This run uses the IHP SG13G2 PDK with a modified .lib file. The gates' delay, capacitance and power values were changed, so the results differ from those of the original IHP SG13G2. The other PDK files (.lef, .gds, wire RC) are unchanged.

## src/rtl/piano_pkg.sv

```systemverilog
// rtl/piano_pkg.sv - shared types, note frequency table and half-period helper for the piano tone generator
package piano_pkg;

    typedef enum logic [1:0] {
        IDLE    = 2'd0,
        PLAY    = 2'd1,
        RELEASE = 2'd2
    } state_t;

    localparam int NUM_KEYS = 16;

    // Note frequencies in centihertz, C4 up to D6, indexed by key number
    localparam logic [31:0] FREQ_CHZ [NUM_KEYS] = '{
        32'd26163,  32'd29366,  32'd32963,  32'd34923,
        32'd39200,  32'd44000,  32'd49388,  32'd52325,
        32'd58733,  32'd65926,  32'd69846,  32'd78399,
        32'd88000,  32'd98777,  32'd104650, 32'd117466
    };

    // Clock cycles per half wave: clk_hz / (2 * f_hz) = clk_hz * 50 / f_chz, truncated
    function automatic logic [31:0] half_period(input logic [31:0] clk_hz, input int k);
        return (clk_hz * 32'd50) / FREQ_CHZ[k];
    endfunction

endpackage

```

## src/rtl/tone_divider.sv

```systemverilog
// rtl/tone_divider.sv - square-wave divider toggling its output every half period
module tone_divider #(
    parameter int CNT_W = 16
) (
    input  logic             clk_in,
    input  logic             rst_n_in,
    input  logic             en,
    input  logic             restart,
    input  logic [CNT_W-1:0] half,
    output logic             wave
);

    logic [CNT_W-1:0] cnt_q, cnt_d;
    logic             wave_q, wave_d;

    // Count up to half-1, then wrap and toggle; restart or disable parks the wave low
    always_comb begin
        cnt_d  = cnt_q;
        wave_d = wave_q;
        if (restart || !en) begin
            cnt_d  = '0;
            wave_d = 1'b0;
        end else if (cnt_q == half - CNT_W'(1)) begin
            cnt_d  = '0;
            wave_d = ~wave_q;
        end else begin
            cnt_d = cnt_q + CNT_W'(1);
        end
    end

    // Divider state registers
    always_ff @(posedge clk_in or negedge rst_n_in) begin
        if (!rst_n_in) begin
            cnt_q  <= '0;
            wave_q <= 1'b0;
        end else begin
            cnt_q  <= cnt_d;
            wave_q <= wave_d;
        end
    end

    assign wave = wave_q;

endmodule

```

## src/rtl/piano_tone_gen.sv

```systemverilog
// rtl/piano_tone_gen.sv - last-pressed-wins note selection, release tail and buzzer drive
module piano_tone_gen
    import piano_pkg::*;
#(
    parameter int unsigned CLK_HZ         = 12_000_000,
    parameter int          CNT_W          = 16,
    parameter int unsigned RELEASE_CYCLES = 1_200_000
) (
    input  logic        clk_in,
    input  logic        rst_n_in,
    input  logic [15:0] key_out,
    input  logic [15:0] key_pulse,
    output logic        beep,
    output logic [3:0]  note_idx,
    output logic        playing
);

    localparam int REL_W = $clog2(RELEASE_CYCLES + 1);

    logic [CNT_W-1:0] half_tab [NUM_KEYS];
    logic [CNT_W-1:0] half_sel;

    state_t           state_q, state_d;
    logic [3:0]       note_q, note_d;
    logic [REL_W-1:0] rel_q, rel_d;
    logic             playing_q, playing_d;
    logic [3:0]       sel;
    logic             any_pulse;
    logic             div_en;
    logic             div_restart;

    if (RELEASE_CYCLES < 1) begin : g_rel_err
        $error("RELEASE_CYCLES must be at least 1");
    end

    // Constant half-period table; a value that does not fit the counter is rejected here
    for (genvar k = 0; k < NUM_KEYS; k++) begin : g_half
        localparam logic [31:0] HALF_FULL = half_period(CLK_HZ, k);
        if ({32'd0, HALF_FULL} >= (64'd1 << CNT_W)) begin : g_width_err
            $error("half period does not fit in CNT_W bits");
        end
        assign half_tab[k] = HALF_FULL[CNT_W-1:0];
    end

    assign half_sel = half_tab[note_q];

    // Lowest set pulse bit wins when several keys arrive in the same cycle
    always_comb begin
        sel = 4'd0;
        for (int i = 15; i >= 0; i--) begin
            if (key_pulse[i]) begin
                sel = 4'(i);
            end
        end
    end

    assign any_pulse = |key_pulse;

    // Next state: a pulse always (re)starts a note; otherwise track release and tail expiry
    always_comb begin
        state_d     = state_q;
        note_d      = note_q;
        rel_d       = rel_q;
        div_restart = 1'b0;
        if (any_pulse) begin
            state_d     = PLAY;
            note_d      = sel;
            rel_d       = '0;
            div_restart = 1'b1;
        end else begin
            case (state_q)
                IDLE: begin
                    rel_d = '0;
                end
                PLAY: begin
                    if (key_out[note_q]) begin
                        state_d = RELEASE;
                        rel_d   = '0;
                    end
                end
                RELEASE: begin
                    if (rel_q == REL_W'(RELEASE_CYCLES - 1)) begin
                        state_d = IDLE;
                        rel_d   = '0;
                    end else begin
                        rel_d = rel_q + REL_W'(1);
                    end
                end
                default: begin
                    state_d = IDLE;
                    rel_d   = '0;
                end
            endcase
        end
        playing_d = (state_d != IDLE);
        div_en    = (state_d != IDLE);
    end

    // FSM, note and release-counter registers
    always_ff @(posedge clk_in or negedge rst_n_in) begin
        if (!rst_n_in) begin
            state_q   <= IDLE;
            note_q    <= 4'd0;
            rel_q     <= '0;
            playing_q <= 1'b0;
        end else begin
            state_q   <= state_d;
            note_q    <= note_d;
            rel_q     <= rel_d;
            playing_q <= playing_d;
        end
    end

    tone_divider #(
        .CNT_W (CNT_W)
    ) u_div (
        .clk_in   (clk_in),
        .rst_n_in (rst_n_in),
        .en       (div_en),
        .restart  (div_restart),
        .half     (half_sel),
        .wave     (beep)
    );

    assign note_idx = note_q;
    assign playing  = playing_q;

endmodule

```

## config.mk

```make
export PLATFORM = ihp-sg13g2
export DESIGN_NAME = piano_tone_gen
export DESIGN_NICKNAME = d
export VERILOG_FILES = /design/src/rtl/piano_pkg.sv /design/src/rtl/tone_divider.sv /design/src/rtl/piano_tone_gen.sv
export SDC_FILE = /design/constraint.sdc
export NUM_CORES = 1
export LEC_CHECK = 0
export ABC_AREA = 1
export BUFFER_PORTS_ARGS = -buffer_cell sg13g2_buf_4
export CAP_MARGIN = 20
export CORE_MARGIN = 22
export CORE_UTILIZATION = 53
export DETAILED_ROUTE_END_ITERATION = 10
export LIB_FILES = /design/modified/sg13g2_stdcell_typ_1p20V_25C.lib
export PLACE_DENSITY = 0.78
export SKIP_CTS_REPAIR_TIMING = 1
export SYNTH_ARGS = -nofsm -noshare
export SYNTH_HDL_FRONTEND = slang
export SYNTH_SLANG_ARGS = --single-unit
```

## constraint.sdc

```tcl
create_clock -name clk_in -period 1 [get_ports clk_in]
set_input_delay 0.05 -clock clk_in [delete_from_list [all_inputs] [get_ports clk_in]]
set_output_delay 0.05 -clock clk_in [all_outputs]
set_load 0.02 [all_outputs]
```

## ihp-sg13g2_excerpts/config.mk

```make
# From ihp-sg13g2/config.mk (excerpt)
# The design's config.mk overrides what is set with ?=.
export DONT_USE_CELLS += \
sg13g2_lgcp_1 \
sg13g2_sighold \
sg13g2_slgcp_1 \
sg13g2_dfrbp_2
export MIN_ROUTING_LAYER    ?= Metal2
export MAX_ROUTING_LAYER    ?= Metal5
```

## ihp-sg13g2_excerpts/tech.lef

```lef
# From ihp-sg13g2/lef/sg13g2_tech.lef (excerpt)
LAYER Metal2
  TYPE ROUTING ;
  DIRECTION VERTICAL ;
  PITCH 0.48 ;
  WIDTH 0.20 ;
END Metal2
LAYER Metal3
  TYPE ROUTING ;
  DIRECTION HORIZONTAL ;
  PITCH 0.42 ;
  WIDTH 0.20 ;
END Metal3
LAYER Metal4
  TYPE ROUTING ;
  DIRECTION VERTICAL ;
  PITCH 0.48 ;
  WIDTH 0.20 ;
END Metal4
LAYER Metal5
  TYPE ROUTING ;
  DIRECTION HORIZONTAL ;
  PITCH 0.42 ;
  WIDTH 0.20 ;
END Metal5
# From ihp-sg13g2/lef/sg13g2_stdcell.lef (excerpt)
SITE CoreSite
  CLASS CORE ;
  SIZE 0.48 BY 3.78 ;
END CoreSite
```

## ihp-sg13g2_excerpts/setRC.tcl

```tcl
# From ihp-sg13g2/setRC.tcl (excerpt)
# Resistance in kohm and capacitance in pF, per um of wire. Final timing uses extracted values instead.
set_layer_rc -layer Metal2 -resistance 2.53519E-03 -capacitance 1.69121E-04
set_layer_rc -layer Metal3 -resistance 1.54329E-03 -capacitance 1.82832E-04
set_layer_rc -layer Metal4 -resistance 6.31424E-04 -capacitance 1.66454E-04
set_layer_rc -layer Metal5 -resistance 6.84051E-04 -capacitance 8.57431E-05
set_wire_rc -signal -resistance 2.07259E-03 -capacitance 1.73072E-04
set_wire_rc -clock -resistance 2.48603E-03 -capacitance 1.44812E-04
```

## ihp-sg13g2_excerpts/modified/cells.lib

```liberty
/* modified .lib: these are not the original PDK's values */
/* An excerpt, not the whole library; the values are the modified ones that the flow read. Cells:
   for some kinds of gate, the type with the most instances after synthesis (run 1). It also covers
   part of the worst setup path after synthesis (run 1). Delay tables are given for some arcs of
   that path, cut to the rows and columns near its slews and loads. Of an arc's conditions, only
   those that set its delay on the path are kept. Further tables are examples, with their first few
   index points only. Other cells, attributes and tables are omitted. */
/* /design/modified/sg13g2_stdcell_typ_1p20V_25C.lib (modified) */
library (sg13g2_stdcell_typ_1p20V_25C) {
  delay_model : table_lookup;
  capacitive_load_unit (1,pf);
  leakage_power_unit : "1pW";
  time_unit : "1ns";
  voltage_unit : "1V";
  input_threshold_pct_fall : 50;
  input_threshold_pct_rise : 50;
  nom_voltage : 1.2;
  output_threshold_pct_fall : 50;
  output_threshold_pct_rise : 50;
  slew_lower_threshold_pct_fall : 20;
  slew_lower_threshold_pct_rise : 20;
  slew_upper_threshold_pct_fall : 80;
  slew_upper_threshold_pct_rise : 80;
  power_lut_template (POWER_7x7ds1) {
    variable_1 : input_transition_time;
    variable_2 : total_output_net_capacitance;
  }
  lu_table_template (TIMING_DELAY_7x7ds1) {
    variable_1 : input_net_transition;
    variable_2 : total_output_net_capacitance;
  }
  power_lut_template (passive_POWER_7x1ds1) {
    variable_1 : input_transition_time;
  }
  cell (sg13g2_a21oi_1) {
    area : 9.072;
    cell_leakage_power : 81.2787;
    pin (Y) {
      direction : "output";
      function : "!((A1*A2)+B1)";
      timing () {
        related_pin : "A1";
        timing_sense : negative_unate;
        timing_type : combinational;
        cell_rise (TIMING_DELAY_7x7ds1) {
          index_1 ("0.0186, 0.0966, 0.174");
          index_2 ("0.001, 0.0234");
          values ( \
            "0.0497248, 0.189425", \
            "0.0770067, 0.223832", \
            "0.0919408, 0.252759" \
          );
        }
      }
    }
    pin (A1) {
      direction : "input";
      capacitance : 0.002381;
      rise_capacitance : 0.00235888;
      fall_capacitance : 0.00240312;
    }
    pin (A2) {
      direction : "input";
      capacitance : 0.0024091;
      rise_capacitance : 0.0024457;
      fall_capacitance : 0.0023725;
    }
    pin (B1) {
      direction : "input";
      capacitance : 0.00227385;
      rise_capacitance : 0.00232955;
      fall_capacitance : 0.00221815;
    }
  }
  cell (sg13g2_buf_8) {
    area : 23.5872;
    cell_leakage_power : 547.225;
    pin (X) {
      direction : "output";
      function : "A";
      timing () {
        related_pin : "A";
        timing_sense : positive_unate;
        timing_type : combinational;
        cell_rise (TIMING_DELAY_7x7ds1) {
          index_1 ("0.0186, 0.0966");
          index_2 ("0.001, 0.1872");
          values ( \
            "0.0430202, 0.0991075", \
            "0.0721324, 0.129125" \
          );
        }
      }
    }
    pin (A) {
      direction : "input";
      capacitance : 0.00856578;
      rise_capacitance : 0.00870885;
      fall_capacitance : 0.00842272;
    }
  }
  cell (sg13g2_dfrbpq_1) {
    area : 48.9888;
    cell_leakage_power : 541.147;
    pin (Q) {
      direction : "output";
      function : "IQ";
      timing () {
        related_pin : "CLK";
        timing_sense : non_unate;
        timing_type : rising_edge;
        cell_rise (TIMING_DELAY_7x7ds1) {
          index_1 ("0.0186, 0.0966");
          index_2 ("0.039, 0.0648");
          values ( \
            "0.259575, 0.330007", \
            "0.297071, 0.367153" \
          );
        }
      }
    }
    pin (CLK) {
      direction : "input";
      capacitance : 0.0026312;
      rise_capacitance : 0.00282088;
      fall_capacitance : 0.00240989;
      internal_power () {
        rise_power (passive_POWER_7x1ds1) {
          index_1 ("0.0186, 0.0966, 0.174");
          values ( \
            "0.0148027, 0.0142851, 0.0143204" \
          );
        }
      }
    }
    pin (D) {
      direction : "input";
      capacitance : 0.00134864;
      rise_capacitance : 0.00133905;
      fall_capacitance : 0.00135823;
    }
    pin (RESET_B) {
      direction : "input";
      capacitance : 0.00483233;
      rise_capacitance : 0.00484176;
      fall_capacitance : 0.00482446;
    }
    ff (IQ,IQN) {
      clear : "RESET_B'";
      clocked_on : "CLK";
      next_state : "D";
    }
  }
  cell (sg13g2_inv_1) {
    area : 5.4432;
    cell_leakage_power : 38.432;
    pin (Y) {
      direction : "output";
      function : "!(A)";
    }
    pin (A) {
      direction : "input";
      capacitance : 0.00200722;
      rise_capacitance : 0.00204344;
      fall_capacitance : 0.001971;
    }
  }
  cell (sg13g2_inv_2) {
    area : 7.2576;
    pin (Y) {
      direction : "output";
      function : "!(A)";
      timing () {
        related_pin : "A";
        timing_sense : negative_unate;
        timing_type : combinational;
        cell_fall (TIMING_DELAY_7x7ds1) {
          index_1 ("0.0966, 0.174, 0.3294");
          index_2 ("0.001, 0.0468");
          values ( \
            "0.0307963, 0.105524", \
            "0.038666, 0.136071", \
            "0.0485395, 0.181688" \
          );
        }
      }
    }
    pin (A) {
      direction : "input";
      capacitance : 0.00397242;
      rise_capacitance : 0.00404348;
      fall_capacitance : 0.00390135;
    }
  }
  cell (sg13g2_nand2_1) {
    area : 7.2576;
    cell_leakage_power : 77.1833;
    pin (Y) {
      direction : "output";
      function : "!(A*B)";
      timing () {
        related_pin : "A";
        timing_sense : negative_unate;
        timing_type : combinational;
        cell_fall (TIMING_DELAY_7x7ds1) {
          index_1 ("0.0186, 0.0966");
          index_2 ("0.001, 0.0234");
          values ( \
            "0.0202, 0.0831751", \
            "0.0354639, 0.110951" \
          );
        }
      }
      internal_power () {
        related_pin : "B";
        rise_power (POWER_7x7ds1) {
          index_1 ("0.0186, 0.0966");
          index_2 ("0.001, 0.0234, 0.039");
          values ( \
            "0.00157288, 0.00169185, 0.00167195", \
            "0.00144987, 0.00158208, 0.00158627" \
          );
        }
      }
    }
    pin (A) {
      direction : "input";
      capacitance : 0.00253962;
      rise_capacitance : 0.00257632;
      fall_capacitance : 0.00250291;
    }
    pin (B) {
      direction : "input";
      capacitance : 0.00262075;
      rise_capacitance : 0.00272451;
      fall_capacitance : 0.00251698;
    }
  }
  cell (sg13g2_nand3_1) {
    area : 9.072;
    pin (Y) {
      direction : "output";
      function : "!(A*B*C)";
      timing () {
        related_pin : "A";
        timing_sense : negative_unate;
        timing_type : combinational;
        cell_fall (TIMING_DELAY_7x7ds1) {
          index_1 ("0.0186, 0.0966, 0.174");
          index_2 ("0.001, 0.0234");
          values ( \
            "0.0294328, 0.120763", \
            "0.0465118, 0.145444", \
            "0.0573742, 0.16906" \
          );
        }
      }
    }
    pin (A) {
      direction : "input";
      capacitance : 0.0025342;
      rise_capacitance : 0.00256585;
      fall_capacitance : 0.00250254;
    }
    pin (B) {
      direction : "input";
      capacitance : 0.00264835;
      rise_capacitance : 0.00274112;
      fall_capacitance : 0.00255558;
    }
    pin (C) {
      direction : "input";
      capacitance : 0.00262167;
      rise_capacitance : 0.00272822;
      fall_capacitance : 0.00251512;
    }
  }
  cell (sg13g2_nor2_1) {
    area : 7.2576;
    cell_leakage_power : 63.8511;
    pin (Y) {
      direction : "output";
      function : "!(A+B)";
      internal_power () {
        related_pin : "B";
        rise_power (POWER_7x7ds1) {
          index_1 ("0.0186, 0.0966");
          index_2 ("0.001, 0.0234, 0.039");
          values ( \
            "0.00304878, 0.00361903, 0.00362245", \
            "0.00293493, 0.00327331, 0.00332179" \
          );
        }
      }
    }
    pin (A) {
      direction : "input";
      capacitance : 0.00301027;
      rise_capacitance : 0.00298206;
      fall_capacitance : 0.00303849;
    }
    pin (B) {
      direction : "input";
      capacitance : 0.00288987;
      rise_capacitance : 0.00296284;
      fall_capacitance : 0.00281689;
    }
  }
  cell (sg13g2_nor3_2) {
    area : 16.3296;
    pin (Y) {
      direction : "output";
      function : "!(A+B+C)";
      timing () {
        related_pin : "C";
        timing_sense : negative_unate;
        timing_type : combinational;
        cell_fall (TIMING_DELAY_7x7ds1) {
          index_1 ("0.0186, 0.0966");
          index_2 ("0.001, 0.0468, 0.078");
          values ( \
            "0.0129303, 0.0442729, 0.0646711", \
            "0.0256004, 0.071662, 0.0937398" \
          );
        }
      }
    }
    pin (A) {
      direction : "input";
      capacitance : 0.00570209;
      rise_capacitance : 0.00563697;
      fall_capacitance : 0.00576722;
    }
    pin (B) {
      direction : "input";
      capacitance : 0.00569428;
      rise_capacitance : 0.00569265;
      fall_capacitance : 0.00569591;
    }
    pin (C) {
      direction : "input";
      capacitance : 0.00551613;
      rise_capacitance : 0.00568572;
      fall_capacitance : 0.00534653;
    }
  }
  cell (sg13g2_o21ai_1) {
    area : 9.072;
    cell_leakage_power : 110.177;
    pin (Y) {
      direction : "output";
      function : "!((A1+A2)*B1)";
      timing () {
        related_pin : "A1";
        timing_sense : negative_unate;
        timing_type : combinational;
        cell_rise (TIMING_DELAY_7x7ds1) {
          index_1 ("0.0186, 0.0966, 0.174");
          index_2 ("0.001, 0.0234");
          values ( \
            "0.046789, 0.156539", \
            "0.0667438, 0.179222", \
            "0.0797188, 0.198635" \
          );
        }
      }
    }
    pin (A1) {
      direction : "input";
      capacitance : 0.00333783;
      rise_capacitance : 0.00342954;
      fall_capacitance : 0.00324613;
    }
    pin (A2) {
      direction : "input";
      capacitance : 0.00330719;
      rise_capacitance : 0.00349226;
      fall_capacitance : 0.00312212;
    }
    pin (B1) {
      direction : "input";
      capacitance : 0.00317753;
      rise_capacitance : 0.00326662;
      fall_capacitance : 0.00308844;
    }
  }
  cell (sg13g2_xnor2_1) {
    area : 14.5152;
    cell_leakage_power : 192.819;
    pin (Y) {
      direction : "output";
      function : "!(A^B)";
      timing () {
        related_pin : "B";
        timing_sense : positive_unate;
        timing_type : combinational;
        when : "A";
        cell_fall (TIMING_DELAY_7x7ds1) {
          index_1 ("0.0186, 0.0966, 0.174");
          index_2 ("0.001, 0.0234");
          values ( \
            "0.0474803, 0.107705", \
            "0.0686123, 0.13043", \
            "0.0823337, 0.144915" \
          );
        }
      }
    }
    pin (A) {
      direction : "input";
      capacitance : 0.00567801;
      rise_capacitance : 0.00571153;
      fall_capacitance : 0.00564449;
    }
    pin (B) {
      direction : "input";
      capacitance : 0.00513919;
      rise_capacitance : 0.00516071;
      fall_capacitance : 0.00511768;
    }
  }
}
```

The following results are with the modified .lib, not the original.
### The excerpt's cells in the synthesized netlist (run 1)

Instances and area:

| cell type | number | total area (um^2) |
|---|---|---|
| nor2_1 | 69 | 500.8 |
| nand2_1 | 65 | 471.7 |
| inv_1 | 50 | 272.2 |
| dfrbpq_1 | 45 | 2204.5 |
| o21ai_1 | 16 | 145.2 |
| nand3_1 | 14 | 127.0 |
| xnor2_1 | 13 | 188.7 |
| inv_2 | 11 | 79.8 |
| a21oi_1 | 9 | 81.6 |
| nor3_2 | 7 | 114.3 |
| buf_8 | 2 | 47.2 |
| other types (14) | 117 | 1177.5 |
| total | 418 | 5410.5 |

### Slew, load and delay along the worst setup path after synthesis (run 1)

OpenSTA, ideal clock, no wires.

| start of the path | value |
|---|---|
| path kind | reg-to-reg |
| clock arrival at the launching flip-flop | 0.0000 ns |

Arc by arc:

| cell type | arc | edges | input transition (ns) | load capacitance (pF) | arc delay (ns) |
|---|---|---|---|---|---|
| dfrbpq_1 | CLK to Q | rise to rise | 0.0000 | 0.0479 | 0.2749 |
| inv_2 | A to Y | rise to fall | 0.1972 | 0.0272 | 0.0990 |
| nor2_2 | B to Y | fall to rise | 0.0714 | 0.0131 | 0.0512 |
| nor2b_1 | B_N to Y | rise to rise | 0.0467 | 0.0094 | 0.0786 |
| nor3_1 | C to Y | rise to fall | 0.0565 | 0.0051 | 0.0274 |
| xnor2_1 | B to Y | fall to fall | 0.0233 | 0.0030 | 0.0542 |
| nor3_1 | A to Y | fall to rise | 0.0278 | 0.0026 | 0.0553 |
| nand3_1 | A to Y | rise to fall | 0.0435 | 0.0028 | 0.0425 |
| nor2_1 | B to Y | fall to rise | 0.0352 | 0.0026 | 0.0294 |
| nand2_1 | A to Y | rise to fall | 0.0256 | 0.0099 | 0.0471 |
| nand2_2 | B to Y | fall to rise | 0.0465 | 0.0234 | 0.0461 |
| buf_8 | A to X | rise to rise | 0.0434 | 0.0569 | 0.0692 |
| nor3_2 | C to Y | rise to fall | 0.0326 | 0.0014 | 0.0155 |

| at the end point | value |
|---|---|
| data arrival time | 0.8903 ns |
| required time | 0.8854 ns |
| path slack | -0.0049 ns |

The following results are with the modified .lib, not the original.
==> results.md, run 1 <==
- Area of the die: 21040 um^2
- Synth top cells by count: 69 x nor2_1, 65 x nand2_1, 50 x inv_1
- Via count: 3070
- Ys Warns: 1
- CTS clock-pin slew for the worst setup and hold paths: 0.04 ns
- Core area: 9907 um^2
- Register Area: 2214 um^2
- Worst setup slack after layout: -0.04192 ns
- Critical-path maximum fanout: 7
- IO Count: 40
- Tcrit/Tclk final: 104.2%
- Htree depth: 3
- Leak: 185.9 nW
- RR Startpoint: note_idx[0]$_DFFE_PN0P_
- R2r setup slk: -0.04 ns
- Remaining antenna violation count after routing: 0
- Vias in the first global route: 2869
- Hold_sp: key_pulse[0]
- Worst-Margin Slew: 0.1735 ns
- Mapped Nets: 452
- Initial antenna violation count: 0
- Synth Cell Area: 5411 um^2
- Register bit total from synthesis: 45
- Min-Delay Path Depth: 4
- Critical path arrival: 1.09 ns
- Unique masters post-synth: 25
- Max Slew Vio Count: 0
- Startpoint types: flip-flop
- Clock Path Buffers: 2
- Required @ worst endpoint: 1.05 ns
- Fin nets: 566
- Fin area: 6949 um^2
- Gr busiest metal: Metal2
- Vias per cell: 5.717
- Routed len/inst: 20.91 um
- DPL Wire Length: 8.536 mm
- Post-synth top area share: 40.75%
- Grt ovf: 0
- Largest cells by area after synthesis: dfrbpq_1 41%, nor2_1 9.3%, nand2_1 8.7%
- Yosys top cell by area: dfrbpq_1
- Crit. End Element: flip-flop
- Status: finished, violations left
- Metal4 Usage GRT: 0%
- Failing checks: setup timing
- Final core utilization: 70.15%
- Routability congestion estimate from global placement: 0.5413
- Final hold vios: 0
- Pwr Density: 635.6 nW/um^2
- Grt Metal2 use: 17.95%
- Synth Instances: 418
- All-Layer GR Usage: 6.789%
- Max Clock Freq: 959.8 MHz
- Chip height: 145.0 um
- Well Taps: 0
- Slew headroom: 93.08%
- Root Driver: buf_4
- Worst Hold Class: input port to flip-flop
- Final min period: 1.042 ns
- Pins over their fanout limit: 0
- Largest net degree at the start of global routing: 9
- Crit Reg-Reg Endpoint: u_div.cnt_q[13]$_DFF_PN0_
- Synth Flop Type: dfrbpq_1
- Share of layout cells above drive strength 1: 31.10%
- Worst R2R Path Depth: 18
- Metal3 Resource Use GR: 10.18%
- Input/output buffers: 39
- DRC Markers: 0
- Endpoints failing setup: 15
- Multi-input logic area: 2987 um^2
- First-pass DRT Iterations: 4
- Fillers: 491
- Std cell rows: 26
- Clock skew: 0.007376 ns
- Layout area overhead: 28.44%
- Starting density of the core: 54.62%
- Worst Hold Path EP: note_idx[0]$_DFFE_PN0P_
- Post-place instance area: 6372 um^2
- Die Width: 145.0 um
- Total CTS buffers: 9
- Worst-skew pair later-pin latency: 0.17 ns
- Critical path class: flip-flop to flip-flop
- CTS tree: done
- Register area share after synthesis: 40.75%
- Max-cap violations: 0
- Syn Area/Cell: 12.94 um^2
- Count leader, synth: nor2_1
- Antenna Cells: 0
- DR iter-0 viols: 152
- Worst VDD drop: 8440 uV
- Post-Place Setup Slack: -0.04188 ns
- Final wirelength: 11.23 mm
- RSZ-0062 raised after global routing: true
- Setup TNS: -0.4072 ns
- Tot Pwr: 4.417 mW
- First-pass GRT wire length: 16.70 mm
- CTS Sinks: 45
==> area by class of cell <==
cell class,instances,area share [%]
Clock inverter,4,0.3133
Multi-Input combinational cell,305,42.98
Timing Repair Buffer,106,16.63
Inverter,65,5.953
Sequential cell,45,31.85
Clock buffer,12,2.272
==> how the worst max path moves through the flow <==
stage / from / endpoint
after floorplan: note_idx[1]$_DFFE_PN0P_ / u_div.cnt_q[10]$_DFF_PN0_
after global placement: note_idx[2]$_DFFE_PN0P_ / u_div.cnt_q[13]$_DFF_PN0_
after detailed placement: note_idx[0]$_DFFE_PN0P_ / rel_q[6]$_DFFE_PN0P_
after CTS: note_idx[0]$_DFFE_PN0P_ / rel_q[6]$_DFFE_PN0P_
after global routing: note_idx[0]$_DFFE_PN0P_ / u_div.cnt_q[9]$_DFF_PN0_
final: note_idx[0]$_DFFE_PN0P_ / u_div.cnt_q[13]$_DFF_PN0_
==> placed cells by master (no fill, tap or decap), types with 16 or more instances in the layout <==
cell type / netlist / final
nor3_2: 7 / 22
nand2_2: 8 / 21
buf_4: 1 / 51
nor2_1: 69 / 57
dfrbpq_1: 45 / 40
nor3_1: 42 / 27
buf_1: 0 / 51
o21ai_1: 16 / 16
nor2b_1: 23 / 20
inv_1: 50 / 54
nand2_1: 65 / 52
nor2_2: 11 / 23
==> per-layer routing <==
metal	wire length, um	share of wire, %
Metal5	0	0
Metal4	432	3.8
Metal3	4357	39
Metal2	6441	57
==> report_power, final <==
group          switching (mW)  internal [mW]  total (mW)
clock network           0.417          0.397       0.814
registers             0.00679           3.25        3.26
logic                   0.171          0.171       0.342
==> critical path, cell delays in order (launching register included) <==
cell	delay, ns
dfrbpq_2	0.22
buf_8	0.08
inv_8	0.02
nor2_1	0.03
nor3_1	0.02
nor2_1	0.04
nor2b_1	0.02
nor2b_1	0.04
nand2_2	0.04
nand2_2	0.03
nand2_2	0.05
nor2b_2	0.04
nor2_2	0.02
inv_2	0.03
nor2_2	0.02
nor2_2	0.05
nand2_2	0.07
buf_8	0.08
nor3_2	0.04
==> per-stage QoR <==
stage                     hold WS, ns  instances
after floorplan                0.1435        418
after global placement         0.2105        507
after detailed placement       0.2171        507
after CTS                     0.04094        523
after global routing          0.04014        537
final                         0.05233        537
==> registers in the layout (all words and copies together), names as in the netlist <==
signal	count
state_q	2
note_idx	4
rel_q	21
u_div.cnt_q	16
u_div.wave	1
playing	1
==> cell families after synthesis <==
family          count (synthesis)  share of synthesized area (%)
simple gates                  263                          42.19
buf+inv                        68                          8.451
flops                          45                          40.75
compound gates                 27                          4.593
xor+xnor                       15                          4.024
Note: power is estimated with default switching activity, not from simulation.
==> run 2, diff against run 1 <==
--- a/config.mk
+++ b/config.mk
@@ -9,10 +9,10 @@
 export BUFFER_PORTS_ARGS = -buffer_cell sg13g2_buf_4
 export CAP_MARGIN = 20
 export CORE_MARGIN = 22
-export CORE_UTILIZATION = 53
+export CORE_UTILIZATION = 50
 export DETAILED_ROUTE_END_ITERATION = 10
 export LIB_FILES = /design/modified/sg13g2_stdcell_typ_1p20V_25C.lib
-export PLACE_DENSITY = 0.78
+export PLACE_DENSITY = 0.71
 export SKIP_CTS_REPAIR_TIMING = 1
 export SYNTH_ARGS = -nofsm -noshare
 export SYNTH_HDL_FRONTEND = slang
==> constraint.sdc (replaced) <==
create_clock -name clk_in -period 1.18 [get_ports clk_in]
set_input_delay 0.059 -clock clk_in [delete_from_list [all_inputs] [get_ports clk_in]]
set_output_delay 0.059 -clock clk_in [all_outputs]
set_load 0.02 [all_outputs]
The following results are with the modified .lib, not the original.
==> results.md, run 2 (same netlist as run 1, synthesis figures left out) <==
- Status: complete, no violations
- Via count: 2702 (-12%)
- Flop pwr share: 75.6% (+1.8 points)
- First-pass DRT Iterations: 4 (unchanged)
- Pwr Density: 584.7 nW/um^2 (-8.0%)
- All-Layer GR Usage: 6.188% (-0.60 points)
- Vias in the first global route: 2641 (-7.9%)
- Gate power share: 6.6% (-1.2 points)
- Input/output buffers: 39 (unchanged)
- P_sw: 0.4497 mW (-24%)
- DPL Wire Length: 7.899 mm (-7.5%)
- Most common cell after layout, fill and taps aside: nor2_1
- CTS clock-pin slew for the worst setup and hold paths: 0.03 ns (about the same)
- Final hold vios: 0 (unchanged)
- Fin nets: 520 (-8.1%)
- DRC Markers: 0 (unchanged)
- Min-Delay Path Depth: 4 (unchanged)
- Core area: 10580 um^2 (+6.8%)
- Routability congestion estimate from global placement: 0.5261 (-2.8%)
- Worst VDD drop: 5258 uV (-38%)
- WL Metal2: 5.340 mm (-17%)
- Final min period: 1.079 ns (+0.03661 ns)
- Clock Path Buffers: 2 (unchanged)
- Commonest non-fill, non-tap cells in the layout: 69 x nor2_1, 65 x nand2_1, 50 x inv_1, 48 x buf_4, 42 x nor3_1
- Max Clock Freq: 927.2 MHz (-3.4%)
- Clock skew: 0.002154 ns (-0.005221 ns)
- Max Slew Vio Count: 0 (unchanged)
- Worst-skew pair later-pin latency: 0.17 ns (about the same)
- Startpoint types: flip-flop
- Internal power component: 3.205 mW (-16%)
- Non-Filler Instances: 487 (-9.3%)
- Power share of the clock group: 17.8% (-0.6 points)
- Slew headroom: 92.33% (-0.75 points)
- Chip height: 148.0 um (+2.1%)
- Max reg flops: 21 (unchanged)
- Remaining antenna violation count after routing: 0 (unchanged)
- Layout area overhead: 15.53%
- DR iter-0 viols: 133 (-13%)
- Biggest register: rel_q
- Max-cap violations: 0 (unchanged)
- Antenna Cells: 0 (unchanged)
- Worst-Margin Slew: 0.1923 ns (+0.01879 ns)
- IO Count: 40 (unchanged)
- Metal3 Wirelength: 4.220 mm (-3.1%)
- Worst R2R Path Depth: 13 (-5)
- Tcrit/Tclk final: 91.40% (-13 points)
- Final wirelength: 9.737 mm (-13%)
- First-pass GRT wire length: 15.57 mm (-6.8%)
- Detail Route Metal4 WL: 176 um (-59%)
- Leak: 246.0 nW (+32%)
- Worst Hold Class: input port to flip-flop
- Htree depth: 3 (unchanged)
- Final core utilization: 59.07% (-11 points)
- # placed instances: 471 (-7.1%)
- Endpoints failing setup: 0 (-15)
- Area of the die: 21910 um^2 (+4.2%)
- Routed len/inst: 19.99 um (-4.4%)
- Share of layout cells above drive strength 1: 21.36% (-9.7 points)
- Critical path arrival: 1.14 ns (+0.05 ns)
- Critical-path maximum fanout: 8 (+1)
- Initial antenna violation count: 0 (unchanged)
- Vias per cell: 5.548 (-3.0%)
- Top Layer Used: Metal4
- Critical path class: flip-flop to flip-flop
- Grt ovf: 0 (unchanged)
- Crit. End Element: flip-flop
- Total CTS buffers: 9 (unchanged)
- Std cell rows: 27 (+3.8%)
- CTS Sinks: 45 (unchanged)
- CTS tree: done
- Well Taps: 0 (unchanged)
- Required @ worst endpoint: 1.24 ns (+0.19 ns)
- Largest net degree at the start of global routing: 9 (unchanged)
- Die Width: 148.0 um (+2.1%)
- Pins over their fanout limit: 0 (unchanged)
- Root Driver: buf_4
- Switching fraction of total power: 12.30% (-1.2 points)
- Starting density of the core: 51.13% (-3.5 points)
==> run 2: changes by cell type in the layout (fill, tap and decap cells not counted), moves of 13 or more <==
cell     previous run  this run
buf_1              51        19
nand2_2            21         8
nor3_2             22         7
nor3_1             27        42
nand2_1            52        65
==> run 2: critical path, cell delays in order (launching register included) <==
cell      delay (ns)
dfrbpq_2        0.24
inv_2           0.10
nor2_2          0.06
nor2b_1         0.09
nor3_1          0.03
nor3_1          0.06
nand2_1         0.04
nor2_1          0.03
nand3_1         0.06
nor2_1          0.04
nand2_1         0.06
nand2_2         0.05
buf_2           0.08
nor3_2          0.02
==> run 2: stage by stage <==
step | hold slack (ns) | setup WS [ns] | instance area (um^2) | setup TNS, ns | power [mW]
floorplan | 0.1525 | 0.1751 | 5411 | 0 | 2.916
global placement | 0.2282 | 0.04593 | 6055 | 0 | 3.027
detailed placement | 0.2291 | 0.01926 | 6055 | 0 | 3.029
CTS | 0.04724 | 0.008706 | 6213 | 0 | 3.674
global route | 0.04107 | -0.005077 | 6251 | -0.01297 | 3.755
finish | 0.05101 | 0.1015 | 6251 | 0 | 3.655
==> run 2: final cells by class <==
class	count	area (um^2)
fillers	592	4331
multi-input cells	305	2749
clock buffers	12	157.9
repair buffers	60	736.6
inverters	65	395.5
flip-flops and latches	45	2212
==> run 2: per-layer routing <==
metal	up-vias	global-route usage (%)
Metal1	1501	-
Metal5	-	0
Metal3	42	9.960
Metal2	1159	15.46
Metal4	0	0
==> run 2: final timing paths <==
path                            slack [ns]                   endpoint               startpoint
max in group asynchronous             0.71       state_q[1]$_DFF_PN0_                 rst_n_in
worst max-delay path                  0.10  u_div.cnt_q[13]$_DFF_PN0_  note_idx[3]$_DFFE_PN0P_
worst max register to register        0.10  u_div.cnt_q[13]$_DFF_PN0_  note_idx[3]$_DFFE_PN0P_
worst min-delay path                  0.05    note_idx[1]$_DFFE_PN0P_             key_pulse[0]
worst min register to register        0.25      rel_q[20]$_DFFE_PN0P_    rel_q[20]$_DFFE_PN0P_
min in group asynchronous             0.06  u_div.cnt_q[13]$_DFF_PN0_                 rst_n_in
==> run 2: power by group through the flow <==
stage | registers, mW | clock network, mW | logic [mW]
floorplan | 2.79 | 0 | 0.124
global placement | 2.79 | 0 | 0.239
detailed placement | 2.79 | 0 | 0.240
CTS | 2.76 | 0.672 | 0.241
global route | 2.76 | 0.725 | 0.268
finish | 2.76 | 0.650 | 0.241
==> run 3, diff against run 2 <==
--- a/config.mk
+++ b/config.mk
@@ -11,9 +11,11 @@
 export CORE_MARGIN = 22
 export CORE_UTILIZATION = 50
 export DETAILED_ROUTE_END_ITERATION = 10
+export HOLD_SLACK_MARGIN = 0.06
 export LIB_FILES = /design/modified/sg13g2_stdcell_typ_1p20V_25C.lib
-export PLACE_DENSITY = 0.71
+export PLACE_DENSITY = 0.7
 export SKIP_CTS_REPAIR_TIMING = 1
 export SYNTH_ARGS = -nofsm -noshare
 export SYNTH_HDL_FRONTEND = slang
+export SYNTH_HIERARCHICAL = 1
 export SYNTH_SLANG_ARGS = --single-unit
The following results are with the modified .lib, not the original.
==> results.md, run 3 <==
- Commonest non-fill, non-tap cells in the layout: 93 x buf_1, 76 x nand2_1, 73 x inv_1, 70 x nor2_1, 53 x buf_4
- Routability congestion estimate from global placement: 0.4726 (-10%)
- R2r setup slk: -0.37 ns (-0.47 ns)
- Critical-path maximum fanout: 8 (unchanged)
- Htree depth: 3 (unchanged)
- CTS tree: done
- Vias in the first global route: 3593 (+36%)
- Syn Area/Cell: 12.36 um^2 (-4.5%)
- Most common cell after layout, fill and taps aside: buf_1
- Critical path class: flip-flop to flip-flop
- Grt Metal2 use: 20.54% (+5.1 points)
- Yosys top cell by area: dfrbpq_1
- Total CTS buffers: 9 (unchanged)
- CP Capture Point: u_div/cnt_q[1]$_DFF_PN0_
- CTS clock-pin slew for the worst setup and hold paths: 0.03 ns (about the same)
- Slew headroom: 92.66% (+0.33 points)
- Final wirelength: 12.51 mm (+28%)
- DPL Wire Length: 10.14 mm (+28%)
- Antenna Cells: 0 (unchanged)
- Worst R2R Path Depth: 18 (+5)
- Post-synth top area share: 36.03% (-4.7 points)
- Worst Hold Class: input port to flip-flop
- Tot Pwr: 3.800 mW (+4.0%)
- Worst setup path start: note_idx[0]$_DFFE_PN0P_
- RR Startpoint: note_idx[0]$_DFFE_PN0P_
- Synth Cell Area: 6118 um^2 (+13%)
- Routed len/inst: 19.07 um (-4.6%)
- Worst-skew pair later-pin latency: 0.17 ns (about the same)
- Clock skew: 0.005145 ns (+0.002990 ns)
- Synth Instances: 495 (+18%)
- Input/output buffers: 39 (unchanged)
- Count leader, synth: nand2_1
- Biggest register: rel_q
- Largest cells by area after synthesis: dfrbpq_1 36%, nand2_1 9.7%, nor2_1 9.3%
- IO Count: 40 (unchanged)
- CTS Sinks: 45 (unchanged)
- Core area: 12100 um^2 (+14%)
- Metal3 Resource Use GR: 9.780% (-0.18 points)
- Endpoints failing setup: 17 (+17)
- Starting density of the core: 50.55% (-0.58 points)
- Synth top cells by count: 82 x nand2_1, 78 x nor2_1, 75 x inv_1
- Clock Path Buffers: 2 (unchanged)
- Area of the die: 23910 um^2 (+9.1%)
- Mapped Nets: 529 (+17%)
- Final min period: 1.547 ns (+0.4684 ns)
- Critical path arrival: 1.60 ns (+0.46 ns)
- Initial antenna violation count: 0 (unchanged)
- Die Width: 154.6 um (+4.5%)
- Worst hold margin: 0.05935 ns (+0.008342 ns)
- Final hold vios: 0 (unchanged)
- Register bit total from synthesis: 45 (unchanged)
- Well Taps: 0 (unchanged)
- Leak: 250.0 nW (+1.6%)
- Std cell rows: 29 (+7.4%)
- Startpoint types: flip-flop
- Crit. End Element: flip-flop
- Via count: 3619 (+34%)
- Remaining antenna violation count after routing: 0 (unchanged)
- Max-cap violations: 0 (unchanged)
- Worst setup slack after layout: -0.3669 ns (-0.4684 ns)
- Vias per cell: 5.517 (-0.57%)
- All-Layer GR Usage: 7.290% (+1.1 points)
- Pwr Density: 485.2 nW/um^2 (-17%)
- Pins over their fanout limit: 0 (unchanged)
- Worst-Margin Slew: 0.1841 ns (-0.008174 ns)
- RSZ-0062 raised after global routing: true
- DR iter-0 viols: 191 (+44%)
- Worst VDD drop: 9667 uV (+84%)
- Largest net degree at the start of global routing: 9 (unchanged)
- Metal4 Usage GRT: 0.2321% (+0.23 points)
- Chip height: 154.6 um (+4.5%)
- DRC Markers: 0 (unchanged)
- Ys Warns: 4 (+3)
- Share of layout cells above drive strength 1: 21.95% (+0.60 points)
- Max Slew Vio Count: 0 (unchanged)
- Crit Reg-Reg Endpoint: u_div/cnt_q[1]$_DFF_PN0_
- Max Clock Freq: 646.5 MHz (-30%)
- First-pass GRT wire length: 20.69 mm (+33%)
- First-pass DRT Iterations: 5 (+1)
- Root Driver: buf_4
- Fin nets: 685 (+32%)
- Failing checks: setup timing
- Tcrit/Tclk final: 131.1% (+40 points)
- Unique masters post-synth: 28 (+12%)
- Synth Flop Type: dfrbpq_1
- Grt ovf: 0 (unchanged)
- Status: finished, violations left
- Layout area overhead: 28.00%
- Max reg flops: 21 (unchanged)
- Register area share after synthesis: 36.03% (-4.7 points)
- Gr busiest metal: Metal2
- Required @ worst endpoint: 1.24 ns (about the same)
[run 3: changes by cell type after synthesis, sizes merged, moves of 4 or more]
| cell | before | now |
|---|---|---|
| a22oi | 2 | 6 |
| nor4 | 3 | 7 |
| o21ai | 16 | 31 |
| nor2b | 28 | 21 |
| xnor2 | 13 | 22 |
| nand3 | 14 | 30 |
| inv | 65 | 82 |
| nand2 | 73 | 91 |
| nor3 | 49 | 35 |
| nor2 | 80 | 84 |
[run 3: worst min path at each step]
stage | cells after the start | slack, ns | end | startpoint
CTS | 4 | 0.04 | note_idx[2]$_DFFE_PN0P_ | key_pulse[3]
detailed placement | 4 | 0.23 | note_idx[2]$_DFFE_PN0P_ | key_pulse[3]
global placement | 4 | 0.23 | note_idx[0]$_DFFE_PN0P_ | key_pulse[0]
global route | 4 | 0.06 | note_idx[2]$_DFFE_PN0P_ | key_pulse[3]
floorplan | 0 | 0.15 | note_idx[3]$_DFFE_PN0P_ | rst_n_in
finish | 4 | 0.06 | note_idx[2]$_DFFE_PN0P_ | key_pulse[3]
[run 3: logic make-up after synthesis]
| logic type | count (synthesis) | share of synthesized area [%] |
|---|---|---|
| AO/OA/AOI/OAI | 49 | 7.529 |
| flip-flops | 45 | 36.03 |
| AND/OR/NAND/NOR | 286 | 40.78 |
| XOR/XNOR | 26 | 6.169 |
| other | 1 | 0.1186 |
| buffers and inverters | 88 | 9.372 |
[run 3: power breakdown]
group | total [mW] | internal [mW] | switching [mW]
clock | 0.676 | 0.336 | 0.340
combinational | 0.362 | 0.185 | 0.177
sequential | 2.76 | 2.76 | 0.00389
[run 3: worst max-delay path: stages (launching register included)]
cell	delay (ns)
dfrbpq_2	0.21
inv_1	0.05
nor2_2	0.04
inv_1	0.05
a21oi_2	0.08
a22oi_1	0.10
inv_1	0.04
nand4_1	0.11
nor3_2	0.07
nand4_1	0.09
nor3_2	0.08
buf_1	0.07
nand3_1	0.06
nand2_1	0.04
nand2_2	0.04
xor2_1	0.08
nor4_2	0.11
buf_8	0.10
nor3_1	0.02
[run 3: layout make-up]
class | instances | area (um^2)
Fill cell | 667 | 4271
Multi-Input combinational cell | 361 | 3451
Sequential cell | 45 | 2210
Timing Repair Buffer | 151 | 1491
Inverter | 82 | 491.7
Clock buffer | 12 | 157.9
Clock inverter | 4 | 21.77
Tie cell | 1 | 7.258
[run 3: through the flow]
stage | TNS, ns | util (%) | setup slack [ns] | instances | cell area (um^2)
after CTS | -5.426 | 62.41 | -0.3278 | 644 | 7553
after global routing | -8.748 | 64.71 | -0.4912 | 656 | 7831
after global placement | -4.761 | 60.93 | -0.2859 | 628 | 7374
after detailed placement | -5.173 | 60.93 | -0.3085 | 628 | 7374
after floorplan | -6.249 | - | -0.4064 | 495 | 6145
final | -6.063 | 64.71 | -0.3669 | 656 | 7831
[run 3: per-layer routing]
metal / wire length, um / part of all wire (%)
Metal2: 7407 / 59
Metal3: 4569 / 37
Metal4: 521 / 4.2
Metal5: 11 / 0.088
